File: config.mk
export PLATFORM = asap7
export DESIGN_NAME = switch_debounce_reader_flat
export DESIGN_NICKNAME = d
export VERILOG_FILES = /design/src/rtl/switch_debounce_reader_if.sv /design/src/rtl/switch_debounce_reader.sv /design/src/flat_wrapper.sv
export SDC_FILE = /design/constraint.sdc
export NUM_CORES = 1
export LEC_CHECK = 0
export BUFFER_PORTS_ARGS = -buffer_cell BUFx3_ASAP7_75t_R
export CORE_UTILIZATION = 40
export CORNER = TC
export CTS_BUF_LIST = BUFx2_ASAP7_75t_R BUFx4_ASAP7_75t_R BUFx8_ASAP7_75t_R
export DETAILED_ROUTE_END_ITERATION = 6
export GPL_TIMING_DRIVEN = 0
export PLACE_DENSITY = 0.68
export SLEW_MARGIN = 20
export SYNTH_ARGS = -nofsm -noshare
export SYNTH_HDL_FRONTEND = slang
export SYNTH_SLANG_ARGS = --single-unit
File: constraint.sdc
# times in ps, capacitances in fF
create_clock -name clk -period 347 [get_ports clk]
set_input_delay 0 -clock clk [delete_from_list [all_inputs] [get_ports clk]]
set_output_delay 0 -clock clk [all_outputs]
set_load 3 [all_outputs]
File: src/rtl/switch_debounce_reader_if.sv
// Event channel from the switch debouncer to its consumer: a new debounced value
// plus the mask of bits that changed, moved with a valid/ready handshake.
interface switch_debounce_reader_if #(
  parameter int WIDTH = 8
);
  logic             event_valid;
  logic             event_ready;
  logic [WIDTH-1:0] event_data;
  logic [WIDTH-1:0] event_mask;

  modport master (
    output event_valid,
    output event_data,
    output event_mask,
    input  event_ready
  );

  modport slave (
    input  event_valid,
    input  event_data,
    input  event_mask,
    output event_ready
  );
endinterface

File: src/rtl/switch_debounce_reader.sv
// Synchronizes and debounces the switch bank as a whole vector, drives the LEDs
// from the debounced state and reports every debounced change as a handshaked event.
module switch_debounce_reader #(
  parameter int WIDTH         = 8,
  parameter int STABLE_CYCLES = 4
) (
  input  logic                     clk,
  input  logic                     rst,
  input  logic [WIDTH-1:0]         switch,
  output logic [WIDTH-1:0]         led,
  output logic                     overrun,
  switch_debounce_reader_if.master ev
);

  localparam logic [15:0] CNT_LAST = 16'(STABLE_CYCLES - 1);

  logic [WIDTH-1:0] r_sw_s1;
  logic [WIDTH-1:0] r_sw_s2;
  logic [WIDTH-1:0] r_cand;
  logic [15:0]      r_cnt;
  logic [WIDTH-1:0] r_led;
  logic             r_ev_valid;
  logic [WIDTH-1:0] r_ev_data;
  logic [WIDTH-1:0] r_ev_mask;
  logic             r_overrun;

  logic             w_stable;
  logic             w_change;
  logic [WIDTH-1:0] w_diff;

  assign w_stable = (r_sw_s2 == r_cand);
  assign w_change = w_stable && (r_cnt == CNT_LAST) && (r_cand != r_led);
  assign w_diff   = r_led ^ r_cand;

  // Plain two-flop synchronizer; nothing may sit between the stages.
  always_ff @(posedge clk or posedge rst) begin
    if (rst) begin
      r_sw_s1 <= '0;
      r_sw_s2 <= '0;
    end else begin
      r_sw_s1 <= switch;
      r_sw_s2 <= r_sw_s1;
    end
  end

  // Any movement of the synchronized vector restarts the qualification count.
  always_ff @(posedge clk or posedge rst) begin
    if (rst) begin
      r_cand <= '0;
      r_cnt  <= '0;
      r_led  <= '0;
    end else if (!w_stable) begin
      r_cand <= r_sw_s2;
      r_cnt  <= '0;
    end else if (w_change) begin
      r_led <= r_cand;
    end else if (r_cnt < CNT_LAST) begin
      r_cnt <= r_cnt + 16'd1;
    end
  end

  // A change landing on an unaccepted event merges into it and flags overrun;
  // an accept on the same edge as a change starts a fresh mask instead.
  always_ff @(posedge clk or posedge rst) begin
    if (rst) begin
      r_ev_valid <= 1'b0;
      r_ev_data  <= '0;
      r_ev_mask  <= '0;
      r_overrun  <= 1'b0;
    end else if (w_change) begin
      r_ev_valid <= 1'b1;
      r_ev_data  <= r_cand;
      if (!r_ev_valid || ev.event_ready) begin
        r_ev_mask <= w_diff;
      end else begin
        r_ev_mask <= r_ev_mask | w_diff;
        r_overrun <= 1'b1;
      end
    end else if (r_ev_valid && ev.event_ready) begin
      r_ev_valid <= 1'b0;
    end
  end

  assign led            = r_led;
  assign overrun        = r_overrun;
  assign ev.event_valid = r_ev_valid;
  assign ev.event_data  = r_ev_data;
  assign ev.event_mask  = r_ev_mask;

endmodule

File: src/flat_wrapper.sv
// flat-port wrapper written by rule: the top's interface ports become plain ports
module switch_debounce_reader_flat 
#(
  parameter int WIDTH         = 8,
  parameter int STABLE_CYCLES = 4
)
  (clk, rst, switch, led, overrun, ev_event_valid, ev_event_data, ev_event_mask, ev_event_ready);
  switch_debounce_reader_if #(.WIDTH(WIDTH)) ev_i ();
  input  logic clk;
  input  logic rst;
  input  logic [WIDTH-1:0] switch;
  output logic [WIDTH-1:0] led;
  output logic overrun;
  output wire logic [$bits(ev_i.event_valid)-1:0] ev_event_valid;
  output wire logic [$bits(ev_i.event_data)-1:0] ev_event_data;
  output wire logic [$bits(ev_i.event_mask)-1:0] ev_event_mask;
  input wire logic [$bits(ev_i.event_ready)-1:0] ev_event_ready;
  assign ev_event_valid = ev_i.event_valid;
  assign ev_event_data = ev_i.event_data;
  assign ev_event_mask = ev_i.event_mask;
  assign ev_i.event_ready = ev_event_ready;
  switch_debounce_reader #(.WIDTH(WIDTH), .STABLE_CYCLES(STABLE_CYCLES)) u_core (.clk(clk), .rst(rst), .switch(switch), .led(led), .overrun(overrun), .ev(ev_i));
endmodule
Word level (Yosys, flattened, before mapping)
Cells that the tools add are included.
{"block": "word_totals", "n_memories": 0, "reg_bits": 66, "output_inout_bits": 26, "ramBits": 0, "mem_bits_ro": 0, "wordCells": 34, "inputBits": 11, "latch_bits": 0}
{"block": "classes", "n_eq_ne": 5, "bitwise_logic": 3, "n_addsub": 1, "n_reduce_logical": 9, "n_lt_le_gt_ge": 1, "mul": 0, "div": 0, "muxes": 6, "shifts": 0}
{"cell": "$mux 16", "n": 3}
{"cell": "$add 16x1->16 const B", "n": 1}
{"cell": "$eq 16x2->1 const B", "n": 1}
{"cell": "$lt 16x2->1 const B", "n": 1}
{"cell": "$eq 8x8->1", "n": 1}
{"cell": "$mux 8", "n": 1}
{"cell": "$ne 8x8->1", "n": 1}
{"cell": "$or 8x8->8", "n": 1}
{"cell": "$xor 8x8->8", "n": 1}
{"cell": "$reduce_and 2->1", "n": 3}
{"cell": "$ne 2x2->1 const B", "n": 2}
{"cell": "$logic_and 1x1->1", "n": 3}
{"cell": "$mux 1", "n": 2}
{"cell": "$reduce_bool 2->1", "n": 1}
{"cell": "$logic_not 1->1", "n": 1}
{"cell": "$logic_or 1x1->1", "n": 1}
{"cell": "$not 1->1", "n": 1}

Longest topological paths before layout
Gate-level depths: netlist of run 1.
{"block": "depth", "ltp_word": 5, "ltp_mapped": 6, "depth_no_buf": 5}

Worst setup path before layout of run 1
Ideal clock, no wire load.
{"block": "synth_timing", "path_type": "register to register", "startpoint": "reg u_core.r_cand[2]", "endpoint": "reg u_core.r_overrun, in the netlist u_core.overrun", "required_ps": 328.1, "synth_period_minus_slack_ps": 265.3, "setup_slack_ps": 81.7, "n_path_buf": 1, "setup_time_ps": 18.9, "path_stages_with_launch": 7, "arrival_time_ps": 246.4, "cell_sequence": "DFFASRHQNx1 > XOR2x1 > OR4x1 > AO211x2 > BUFx6f > NOR2x2 > AO21x2"}
{"block": "synth_via", "elab_chain_len": 4, "word_cells_on_any_way": 5, "cone_classes": "2 x eq/ne; 3 x reduce/logical"}
{"element": "from (decl)", "line_no": "switch_debounce_reader.sv:19", "text": "logic [WIDTH-1:0] r_cand;"}
{"element": "from (signal assigned)", "line_no": "switch_debounce_reader.sv:53", "text": "r_cand <= r_sw_s2;"}
{"element": "$eq 8x8->1", "line_no": "switch_debounce_reader.sv:31", "text": "assign w_stable = (r_sw_s2 == r_cand);"}
{"element": "$logic_and 1x1->1", "line_no": "switch_debounce_reader.sv:32", "text": "assign w_change = w_stable && (r_cnt == CNT_LAST) && (r_cand != r_led);"}
{"element": "$logic_and 1x1->1 *", "line_no": "switch_debounce_reader.sv:32"}
{"element": "$reduce_and 2->1 (no source line) *"}
{"element": "to (signal assigned)", "line_no": "switch_debounce_reader.sv:69", "text": "r_overrun <= 1'b0;"}
{"element": "to (signal assigned)", "line_no": "switch_debounce_reader.sv:77", "text": "r_overrun <= 1'b1;"}
{"element": "to (decl)", "line_no": "switch_debounce_reader.sv:25", "text": "logic r_overrun;"}
Every way passes the cells marked *; elsewhere a longest branch is shown, timed or not.
A chain may end at the register's enable or synchronous reset.

Worst setup path in the final report of run 1
Ends and elaborated chain as after synthesis.

==> results of run 1 <==
-- layout make-up --
| cell class | count | area (um2) | area share (%) |
|---|---|---|---|
| Tap cell | 68 | 1.98 | 4.17 |
| Timing Repair Buffer | 85 | 7.10 | 14.9 |
| Clock inverter | 5 | 0.335 | 0.706 |
| Clock buffer | 11 | 1.01 | 2.12 |
| Sequential cell | 58 | 22.0 | 46.3 |
| Inverter | 37 | 1.63 | 3.44 |
| Buffer | 12 | 1.02 | 2.15 |
| Tie cell | 58 | 2.54 | 5.34 |
| Multi-Input combinational cell | 83 | 9.90 | 20.8 |
-- worst register-to-register path, stage by stage, from the launching register on --
cell and delay [ps]:
DFFASRHQNx1 81, XOR2x1 32, OR4x1 45, AO211x2 29, BUFx6f 23, NOR2x2 31, AO21x2 31
-- sequential cells by signal (all words and copies together), names as in the netlist --
name	flops
u_core.r_sw_s2	8
u_core.ev.event_mask	8
u_core.r_cnt	16
u_core.ev.event_valid	1
u_core.ev.event_data	8
u_core.r_sw_s1	8
u_core.overrun	1
u_core.r_cand	8
-- Yosys cell counts --
| cell | n | share of area [%] |
|---|---|---|
| AND4x1 | 8 | 2.4 |
| NAND2x1 | 2 | 0.51 |
| OA21x2 | 10 | 3.0 |
| BUFx2 | 8 | 1.7 |
| OR2x2 | 3 | 0.76 |
| BUFx4f | 1 | 0.34 |
| OR4x1 | 2 | 0.59 |
| BUFx6f | 1 | 0.42 |
| XOR2x2 | 7 | 3.2 |
| OAI22x1 | 8 | 3.4 |
| XNOR2x1 | 1 | 0.51 |
| AOI21x1 | 8 | 2.7 |
| AND5x1 | 1 | 0.34 |
| BUFx3 | 2 | 0.51 |
| INVx1 | 37 | 4.7 |
| AND2x2 | 1 | 0.25 |
| AOI211x1 | 1 | 0.51 |
| NOR2x2 | 2 | 0.84 |
| AND3x1 | 1 | 0.25 |
| NAND2x2 | 1 | 0.42 |
| AO211x2 | 1 | 0.67 |
| TIEHIx1 | 1 | 0.13 |
| DFFASRHQNx1 | 58 | 64 |
| XNOR2x2 | 7 | 3.2 |
| XOR2x1 | 1 | 0.51 |
| NOR2x1 | 17 | 4.3 |
| AO21x2 | 1 | 0.30 |
-- timing repair --
item	in CTS	in global routing
hold buffers	46	1
endpoints found under the hold margin	60	1
setup buffers	0	0
endpoints found under the setup margin	0	0
-- metal layers --
layer	GRT usage, %	vias up	share of wire [%]	wire (um)
M5	2.61	0	4.1	22
M7	0	-	0	0
M6	0	0	0	0
M1	-	834	-	-
M4	2.68	27	8.7	47
M2	12.2	1167	36	194
M3	11.3	88	51	276
-- worst paths after layout --
path,from,end,slack (ps),cells past startpoint
max,u_core.r_cand[2],u_core.overrun,58,6
min,rst,u_core.r_cand[3],5,6
max reg2reg,u_core.r_cand[2],u_core.overrun,58,6
min reg2reg,u_core.r_sw_s1[7],u_core.r_sw_s2[7],44,1
max in group asynchronous,rst,u_core.ev.event_mask[5],288,7
min in group clk,ev_event_ready,u_core.ev.event_mask[7],13,6
-- power groups by stage --
stage | Sequential [W] | Combinational (W) | Clock, W
finish | 0.000142 | 0.0000307 | 0.000122
floorplan | 0.000146 | 0.0000159 | 0
detailed placement | 0.000146 | 0.0000218 | 0
CTS | 0.000142 | 0.0000302 | 0.000123
global placement | 0.000146 | 0.0000196 | 0
global route | 0.000142 | 0.0000326 | 0.000130
-- stage by stage --
stage | hold slack, ps | cell area [um2] | setup slack (ps) | std cells | power [W]
final | 4.72 | 47.5 | 57.6 | 417 | 0.000294
after global routing | 3.13 | 47.5 | 51.4 | 417 | 0.000304
after CTS | 0.271 | 47.4 | 56.1 | 416 | 0.000295
after detailed placement | 4.08 | 42.7 | 65.5 | 354 | 0.000168
after global placement | 4.02 | 42.2 | 66.0 | 352 | 0.000166
after floorplan | -10.4 | 37.1 | 81.7 | 248 | 0.000162
-- logic make-up after synthesis --
group	share of synthesized area, %
AOI/OAI and AO/OA	10.5
other	0.127
xor gates and xnor gates	7.51
and+or+nand+nor	10.6
buffers and inverters	7.63
DFF	63.6
==> impl_metrics.csv, run 1 <==
group,metric,value,unit
power,intPower,0.000204,W
critical_path,worstSetupStartpointType,"register",
power,swShare,30.7,%
critical_path,slowest_delay,81,ps
clock_tree,cts_resized,0,
job,cap_violations,0,
synth,synth.avg_cell_area,0.181,um2
route,vias_per_cell,5.07,
power,p_seq_share,48.1,%
cells_and_area,layout_common_cells,"BUFx2 (64), DFFASRHQNx1 (58), TIEHIx1 (58)",
timing,skew,5.87,ps
clock_tree,cts_buffers,9,
floorplan,fp.dieW,11.3,um
cells_and_area,finish.utilization,56.0,%
route,drt-pass1-iter-count,2,
route,vias,2116,
route,drc,0,
critical_path,cp_top_family,"flip-flops",
power,pwr-share-clk,41.4,%
cells_and_area,final_common_cell,"BUFx2",
critical_path,path_buf_inv,1,
timing,fin_crit,289,ps
global_route,grt_overflow,0,
clock_tree,clock-sinks,58,
cells_and_area,layout-drive-gt1-share,42.1,%
synth,syn_area,34.6,um2
global_route,first_global_vias,2080,
clock_tree,cts_tree,"done",
placement,dpl.hpwl,378,um
floorplan,initial_core_util,40.8,%
timing,rsz0062_at_grt,"no",
clock_tree,clk_path_buf_depth,2,
timing,fmax,3450,MHz
power,p_comb_share,10.4,%
critical_path,critPathMaxFanout,10,
cells_and_area,syn_to_final_growth,37.4,%
worst_hold_path,min_path_type,"in2async",
timing,tns,0,ps
floorplan,core_area,84.8,um2
synth,yosys_register_bits,58,
critical_path,critPathSlowestCell,"DFFASRHQNx1",
status,status,"complete, no violations",
timing,setup-violations-final,0,
floorplan,chipHeight,11.3,um
synth,ys_seq_area_share,63.6,%
timing,worst_pin_slew,70.4,ps
route,wl_per_cell,1.29,um
global_route,grt_pass1_wl,927,um
placement,io_buffers,36,
critical_path,endpoint_kind,"register",
route,drt-total-wl,540,um
timing,slew_headroom,78.0,%
critical_path,crit_chain,"XOR2x1 > OR4x1 > AO211x2 > BUFx6f > NOR2x2 > AO21x2",
clock_tree,clk_latency,62,ps
global_route,grt_max_degree,27,
cells_and_area,diodes,0,
critical_path,cp.arrival,334,ps
timing,slew_violations,0,
clock_tree,path_clk_slew,32,ps
synth,syn_inst,191,
clock_tree,h-tree-depth,3,
cells_and_area,fillCellCount,454,
timing,hold_viol,0,
power,powerDensity,6190,nW/um2
route,ant_nets,0,
floorplan,die-area,128,um2
floorplan,pin_count,37,
critical_path,path_class,"reg2reg",
timing,post-route-period-util,83.4,%
synth,yosysWarningCount,1,
power,ir_worst_vdd,0.00164,V
synth,synth_cell_type_count,27,
placement,gp_congestion,0.527,
cells_and_area,nNetsFinal,355,
floorplan,rows,34,
clock_tree,root_buffer,"BUFx2",
route,drt_iter0_drc,32,
global_route,grt_usage,5.81,%
power,switching_power,0.0000903,W
power,p_leak,35.6,nW
critical_path,required,391,ps
Note: power is estimated with default switching activity, not from simulation.
==> run 2: changes to the inputs <==
Settings changed: ABC_AREA from default to 1, PLACE_DENSITY 0.68 to 0.67.
Clock period 347 ps to 300 ps, I/O delays scaled along.
==> impl_metrics.csv, run 2 <==
group,metric,value,unit
status,status,"complete, no violations",
global_route,grt_pass1_wl,1110,um
power,p_leak,41.5,nW
clock_tree,clk_latency,62,ps
cells_and_area,final_common_cell,"BUFx2",
clock_tree,clk_path_buf_depth,2,
timing,skew,5.46,ps
cells_and_area,largest_reg_flops,16,
critical_path,r2r-end,"u_core.ev.event_data[3]",
worst_hold_path,min_path_type,"in2async",
synth,synth_top_area_share,51.8,%
placement,io_buffers,36,
cells_and_area,diodes,0,
clock_tree,clock-sinks,58,
synth,synthSimpleGateAreaFrac,24.4,%
synth,synth_comb_area_leader,"simple AND/OR/NAND/NOR gates",
cells_and_area,finish.utilization,54.3,%
route,drt-pass1-iter-count,3,
critical_path,critPathSlowestCell,"DFFASRHQNx1",
route,vias,2568,
cells_and_area,nNetsFinal,429,
power,powerDensity,6610,nW/um2
route,drc,0,
synth,syn_inst,266,
timing,fin_ws,7.85,ps
timing,slew_headroom,71.7,%
clock_tree,cts_tree,"done",
timing,hold_viol,0,
synth,synth-xor-area-share,9.10,%
timing,fin_crit,292,ps
floorplan,core_area,102,um2
global_route,grt_max_degree,24,
synth,synth_fa_ha_area_share,0,%
route,drt-total-wl,635,um
critical_path,r2r_slack,8,ps
timing,worst_pin_slew,90.4,ps
clock_tree,path_clk_slew,31,ps
floorplan,die-area,151,um2
critical_path,worst-path-stages,7,
timing,post-route-period-util,97.4,%
placement,dpl.hpwl,469,um
synth,async_flop_share,100,%
cells_and_area,syn_to_final_growth,31.0,%
timing,rsz0062_at_grt,"yes",
route,drt_iter0_drc,52,
global_route,grt_usage,5.70,%
critical_path,endpoint_kind,"register",
global_route,grt_overflow,0,
power,finalPower,0.000368,W
timing,fmax,3420,MHz
synth,yosys_register_bits,58,
floorplan,initial_core_util,41.4,%
cells_and_area,top_register,"u_core.r_cnt",
critical_path,cp.arrival,335,ps
route,wl_per_cell,1.28,um
route,wl_m3,315,um
synth,synth_top_cells_by_area,"DFFASRHQNx1 (52%), NOR2x1 (6.8%), NAND2x1 (6.6%)",
floorplan,fp.dieW,12.3,um
route,routed.top_layer,"M5",
critical_path,r2r-start,"u_core.r_cand[1]",
clock_tree,h-tree-depth,3,
critical_path,path_buf_inv,0,
timing,tns,0,ps
synth,yosysWarningCount,1,
critical_path,worstSetupStartpointType,"register",
floorplan,pin_count,37,
critical_path,ff2ff_path_depth,7,
synth,yosysTopAreaCell,"DFFASRHQNx1",
timing,hold_ws,8.30,ps
synth,synth_ff_type,"DFFASRHQNx1",
synth,synth_cell_type_count,21,
clock_tree,cts_buffers,9,
floorplan,rows,37,
placement,gp_congestion,0.522,
route,wl_m4,43,um
timing,setup-violations-final,0,
floorplan,chipHeight,12.3,um
power,ir_worst_vdd,0.00220,V
job,cap_violations,0,
clock_tree,post_cts.repair.setup_buffers,0,
route,vias_per_cell,5.17,
route,ant_nets,0,
synth,synth.avg_cell_area,0.160,um2
synth,synth_compound_area_share,7.04,%
synth,syn_area,42.5,um2
synth,yosys-top-cells-count,"DFFASRHQNx1 (58), INVx1 (47), NOR2x1 (33), NAND2x1 (32), OAI21x1 (17)",
critical_path,slowest_delay,83,ps
critical_path,critPathMaxFanout,8,
placement,pre_cts_slack,8.94,ps
cells_and_area,layout-drive-gt1-share,35.9,%
cells_and_area,fillCellCount,554,
critical_path,path_class,"reg2reg",
critical_path,required,343,ps
global_route,first_global_vias,2498,
timing,slew_violations,0,
synth,synth_most_common_cell,"DFFASRHQNx1",
clock_tree,root_buffer,"BUFx2",
cells_and_area,layout_common_cells,"BUFx2 (64), DFFASRHQNx1 (58), TIEHIx1 (58)",
synth,ys_seq_area_share,51.8,%
critical_path,crit_chain,"XOR2x2 > NOR2x1 > NAND2x1 > NOR2x1 > NAND2x1 > OAI21x1 > NAND2x2",
critical_path,cp_top_family,"simple AND/OR/NAND/NOR gates",
route,wl_m2,248,um
clock_tree,cts_resized,0,
==> run 2: cell types whose count changed after synthesis, sizes merged, moves of 11 or more <==
cell   previous run  this run
INV              37        48
NAND2             3        40
NAND3             0        16
NOR2             19        35
OAI21             0        17
==> run 2: area by class of cell <==
class                           count  area [um2]  share of cell area (%)
Clock inverter                      4       0.292                   0.524
Sequential cell                    58        22.0                    39.5
Buffer                             11        1.06                    1.91
Inverter                           48        2.19                    3.93
Timing Repair Buffer               84        7.03                    12.6
Clock buffer                       12        1.18                    2.12
Multi-Input combinational cell    148        17.2                    30.9
Tap cell                           74        2.16                    3.88
Tie cell                           58        2.54                    4.56
==> run 2: per-stage QoR <==
step                      area [um2]  instances
after floorplan                 45.0        323
after global placement          50.3        433
after detailed placement        50.8        435
after CTS                       55.5        495
after global routing            55.6        497
final                           55.6        497
==> run 2: how the worst max path moves through the flow <==
stage / slack (ps) / from / to
floorplan: 34 / u_core.r_cand[3] / u_core.ev.event_data[0]
global placement: 12 / u_core.r_cand[1] / u_core.ev.event_data[5]
detailed placement: 9 / u_core.r_cand[5] / u_core.ev.event_data[3]
CTS: 6 / u_core.r_cand[2] / u_core.ev.event_data[1]
global route: -6 / u_core.r_cand[5] / u_core.ev.event_data[3]
finish: 8 / u_core.r_cand[1] / u_core.ev.event_data[3]
==> run 2: logic make-up after synthesis <==
kind of cell	count (synthesis)
simple gates	96
buf+inv	59
flops	58
compound gates	28
xor+xnor	24
other cells	1
==> run 2: layer usage <==
metal,track usage (%),vias to the layer above
M6,0,0
M3,11.3,86
M5,2.58,0
M4,2.18,28
M1,-,1031
M7,0,-
M2,12.0,1423
==> run 2: tightest hold or removal path, delay by kind of cell <==
kind | cells | cell delay, ps
buffers and inverters | 6 | 102
==> run 2: power by group <==
group          switching (W)  internal, W
combinational      0.0000227    0.0000254
sequential        0.00000500     0.000161
clock              0.0000861    0.0000679
==> run 2: what timing repair did <==
action                                  in CTS  in global routing
endpoints found under the setup margin       0                 15
hold buffers                                44                  2
hold endpoints to repair                    68                  2
==> run 3: changes to the inputs <==
Settings changed: CORE_UTILIZATION 40 to 60, PLACE_DENSITY 0.67 to 0.9.
==> impl_metrics.csv, run 3 (same netlist as run 2, synthesis figures left out) <==
group,metric,value,unit
status,status,"complete, no violations",
clock_tree,h-tree-depth,3,
timing,skew,5.50,ps
cells_and_area,diodes,0,
power,finalPower,0.000361,W
timing,rsz0062_at_grt,"no",
route,vias_per_cell,5.37,
cells_and_area,largest_reg_flops,16,
cells_and_area,nNetsFinal,427,
floorplan,die-area,108,um2
global_route,grt_usage,7.88,%
clock_tree,clk_latency,60,ps
timing,slew_violations,0,
placement,dpl.hpwl,469,um
route,ant_nets,0,
clock_tree,root_buffer,"BUFx2",
clock_tree,clock-sinks,58,
floorplan,fp.dieW,10.4,um
cells_and_area,final_common_cell,"BUFx2",
critical_path,endpoint_kind,"register",
floorplan,initial_core_util,62.6,%
cells_and_area,layout-drive-gt1-share,35.5,%
global_route,grt_overflow,0,
route,drt-total-wl,654,um
job,cap_violations,0,
placement,gp_congestion,0.522,
floorplan,rows,30,
route,wl_m4,56,um
power,ir_worst_vdd,0.00211,V
global_route,grt_max_degree,25,
route,wl_m2,214,um
cells_and_area,layout_common_cells,"BUFx2 (62), DFFASRHQNx1 (58), TIEHIx1 (58)",
clock_tree,cts_buffers,9,
power,p_leak,41.2,nW
timing,setup-violations-final,0,
timing,fin_crit,291,ps
floorplan,core_area,67.8,um2
route,wl_m3,366,um
cells_and_area,syn_to_final_growth,29.5,%
route,wl_per_cell,1.36,um
floorplan,chipHeight,10.4,um
timing,post-route-period-util,97.0,%
clock_tree,path_clk_slew,28,ps
timing,fmax,3440,MHz
global_route,grt_pass1_wl,1100,um
route,drt_iter0_drc,23,
timing,tns,0,ps
critical_path,critPathMaxFanout,8,
route,routed.top_layer,"M5",
timing,worst_pin_slew,92.0,ps
route,drc,0,
route,vias,2578,
critical_path,worstSetupStartpointType,"register",
power,powerDensity,6560,nW/um2
placement,io_buffers,36,
clock_tree,cts_tree,"done",
timing,slew_headroom,71.2,%
clock_tree,cts_resized,0,
critical_path,cp.arrival,332,ps
clock_tree,clk_path_buf_depth,2,
route,drt-pass1-iter-count,3,
floorplan,pin_count,37,
worst_hold_path,min_path_type,"in2reg",
critical_path,path_class,"reg2reg",
timing,hold_viol,0,
global_route,first_global_vias,2513,
cells_and_area,top_register,"u_core.r_cnt",
critical_path,required,341,ps
[run 3: per-layer routing]
layer	up-vias	GRT usage, %
M7	-	0
M6	0	0
M5	0	2.73
M4	22	2.96
M3	122	17.6
M2	1407	15.1
M1	1027	-
[run 3: what timing repair did]
action,4_1_cts,5_1_grt
setup endpoints to repair,0,1
setup buffers,0,1
hold buffers,37,6
endpoints found under the hold margin,68,7
[run 3: final timing paths]
path / depth (start not counted) / slack [ps] / end / from
max in group asynchronous: 6 / 243 / u_core.ev.event_data[0] / rst
worst min register to register: 1 / 44 / u_core.r_sw_s2[6] / u_core.r_sw_s1[6]
worst min-delay path: 5 / 4 / u_core.r_sw_s1[4] / switch[4]
worst max-delay path: 7 / 9 / u_core.ev.event_data[4] / u_core.r_cand[4]
worst max register to register: 7 / 9 / u_core.ev.event_data[4] / u_core.r_cand[4]
min in group asynchronous: 6 / 12 / u_core.r_sw_s1[4] / rst
[run 3: through the flow]
stage	cells	utilization, %	cell area [um2]	setup WS, ps	hold WS (ps)
6_report	480	81.1	55.0	9.14	4.40
3_5_place_dp	421	74.3	50.4	13.8	4.07
2_1_floorplan	323	-	45.0	33.7	-10.4
4_1_cts	473	80.4	54.5	10.8	0.554
3_3_place_gp	419	73.5	49.9	17.7	3.98
5_1_grt	480	81.1	55.0	0.602	-0.432
[run 3: critical path, stage by stage (launching register included)]
cell,delay [ps]
DFFASRHQNx1,83
XOR2x2,45
NOR2x1,11
NAND2x1,15
NOR2x1,24
NAND2x1,52
OAI21x1,25
NAND2x2,16
[run 3: final cells by class]
cell class	instances	area (um2)
multi-input cells	148	17.2
clock buffers	13	1.25
well taps	60	1.75
clock inverters	2	0.131
tie cells	58	2.54
repair buffers	82	6.90
inverters	48	2.19
plain buffers	11	1.06
fillers	271	12.8
flip-flops and latches	58	22.0
[run 3: power by group]
group          switching, W  leakage [nW]  internal [W]  total [W]
Sequential       0.00000523          9.69      0.000161   0.000166
Clock             0.0000775          1.53     0.0000684   0.000146
Combinational     0.0000232          30.0     0.0000251  0.0000484
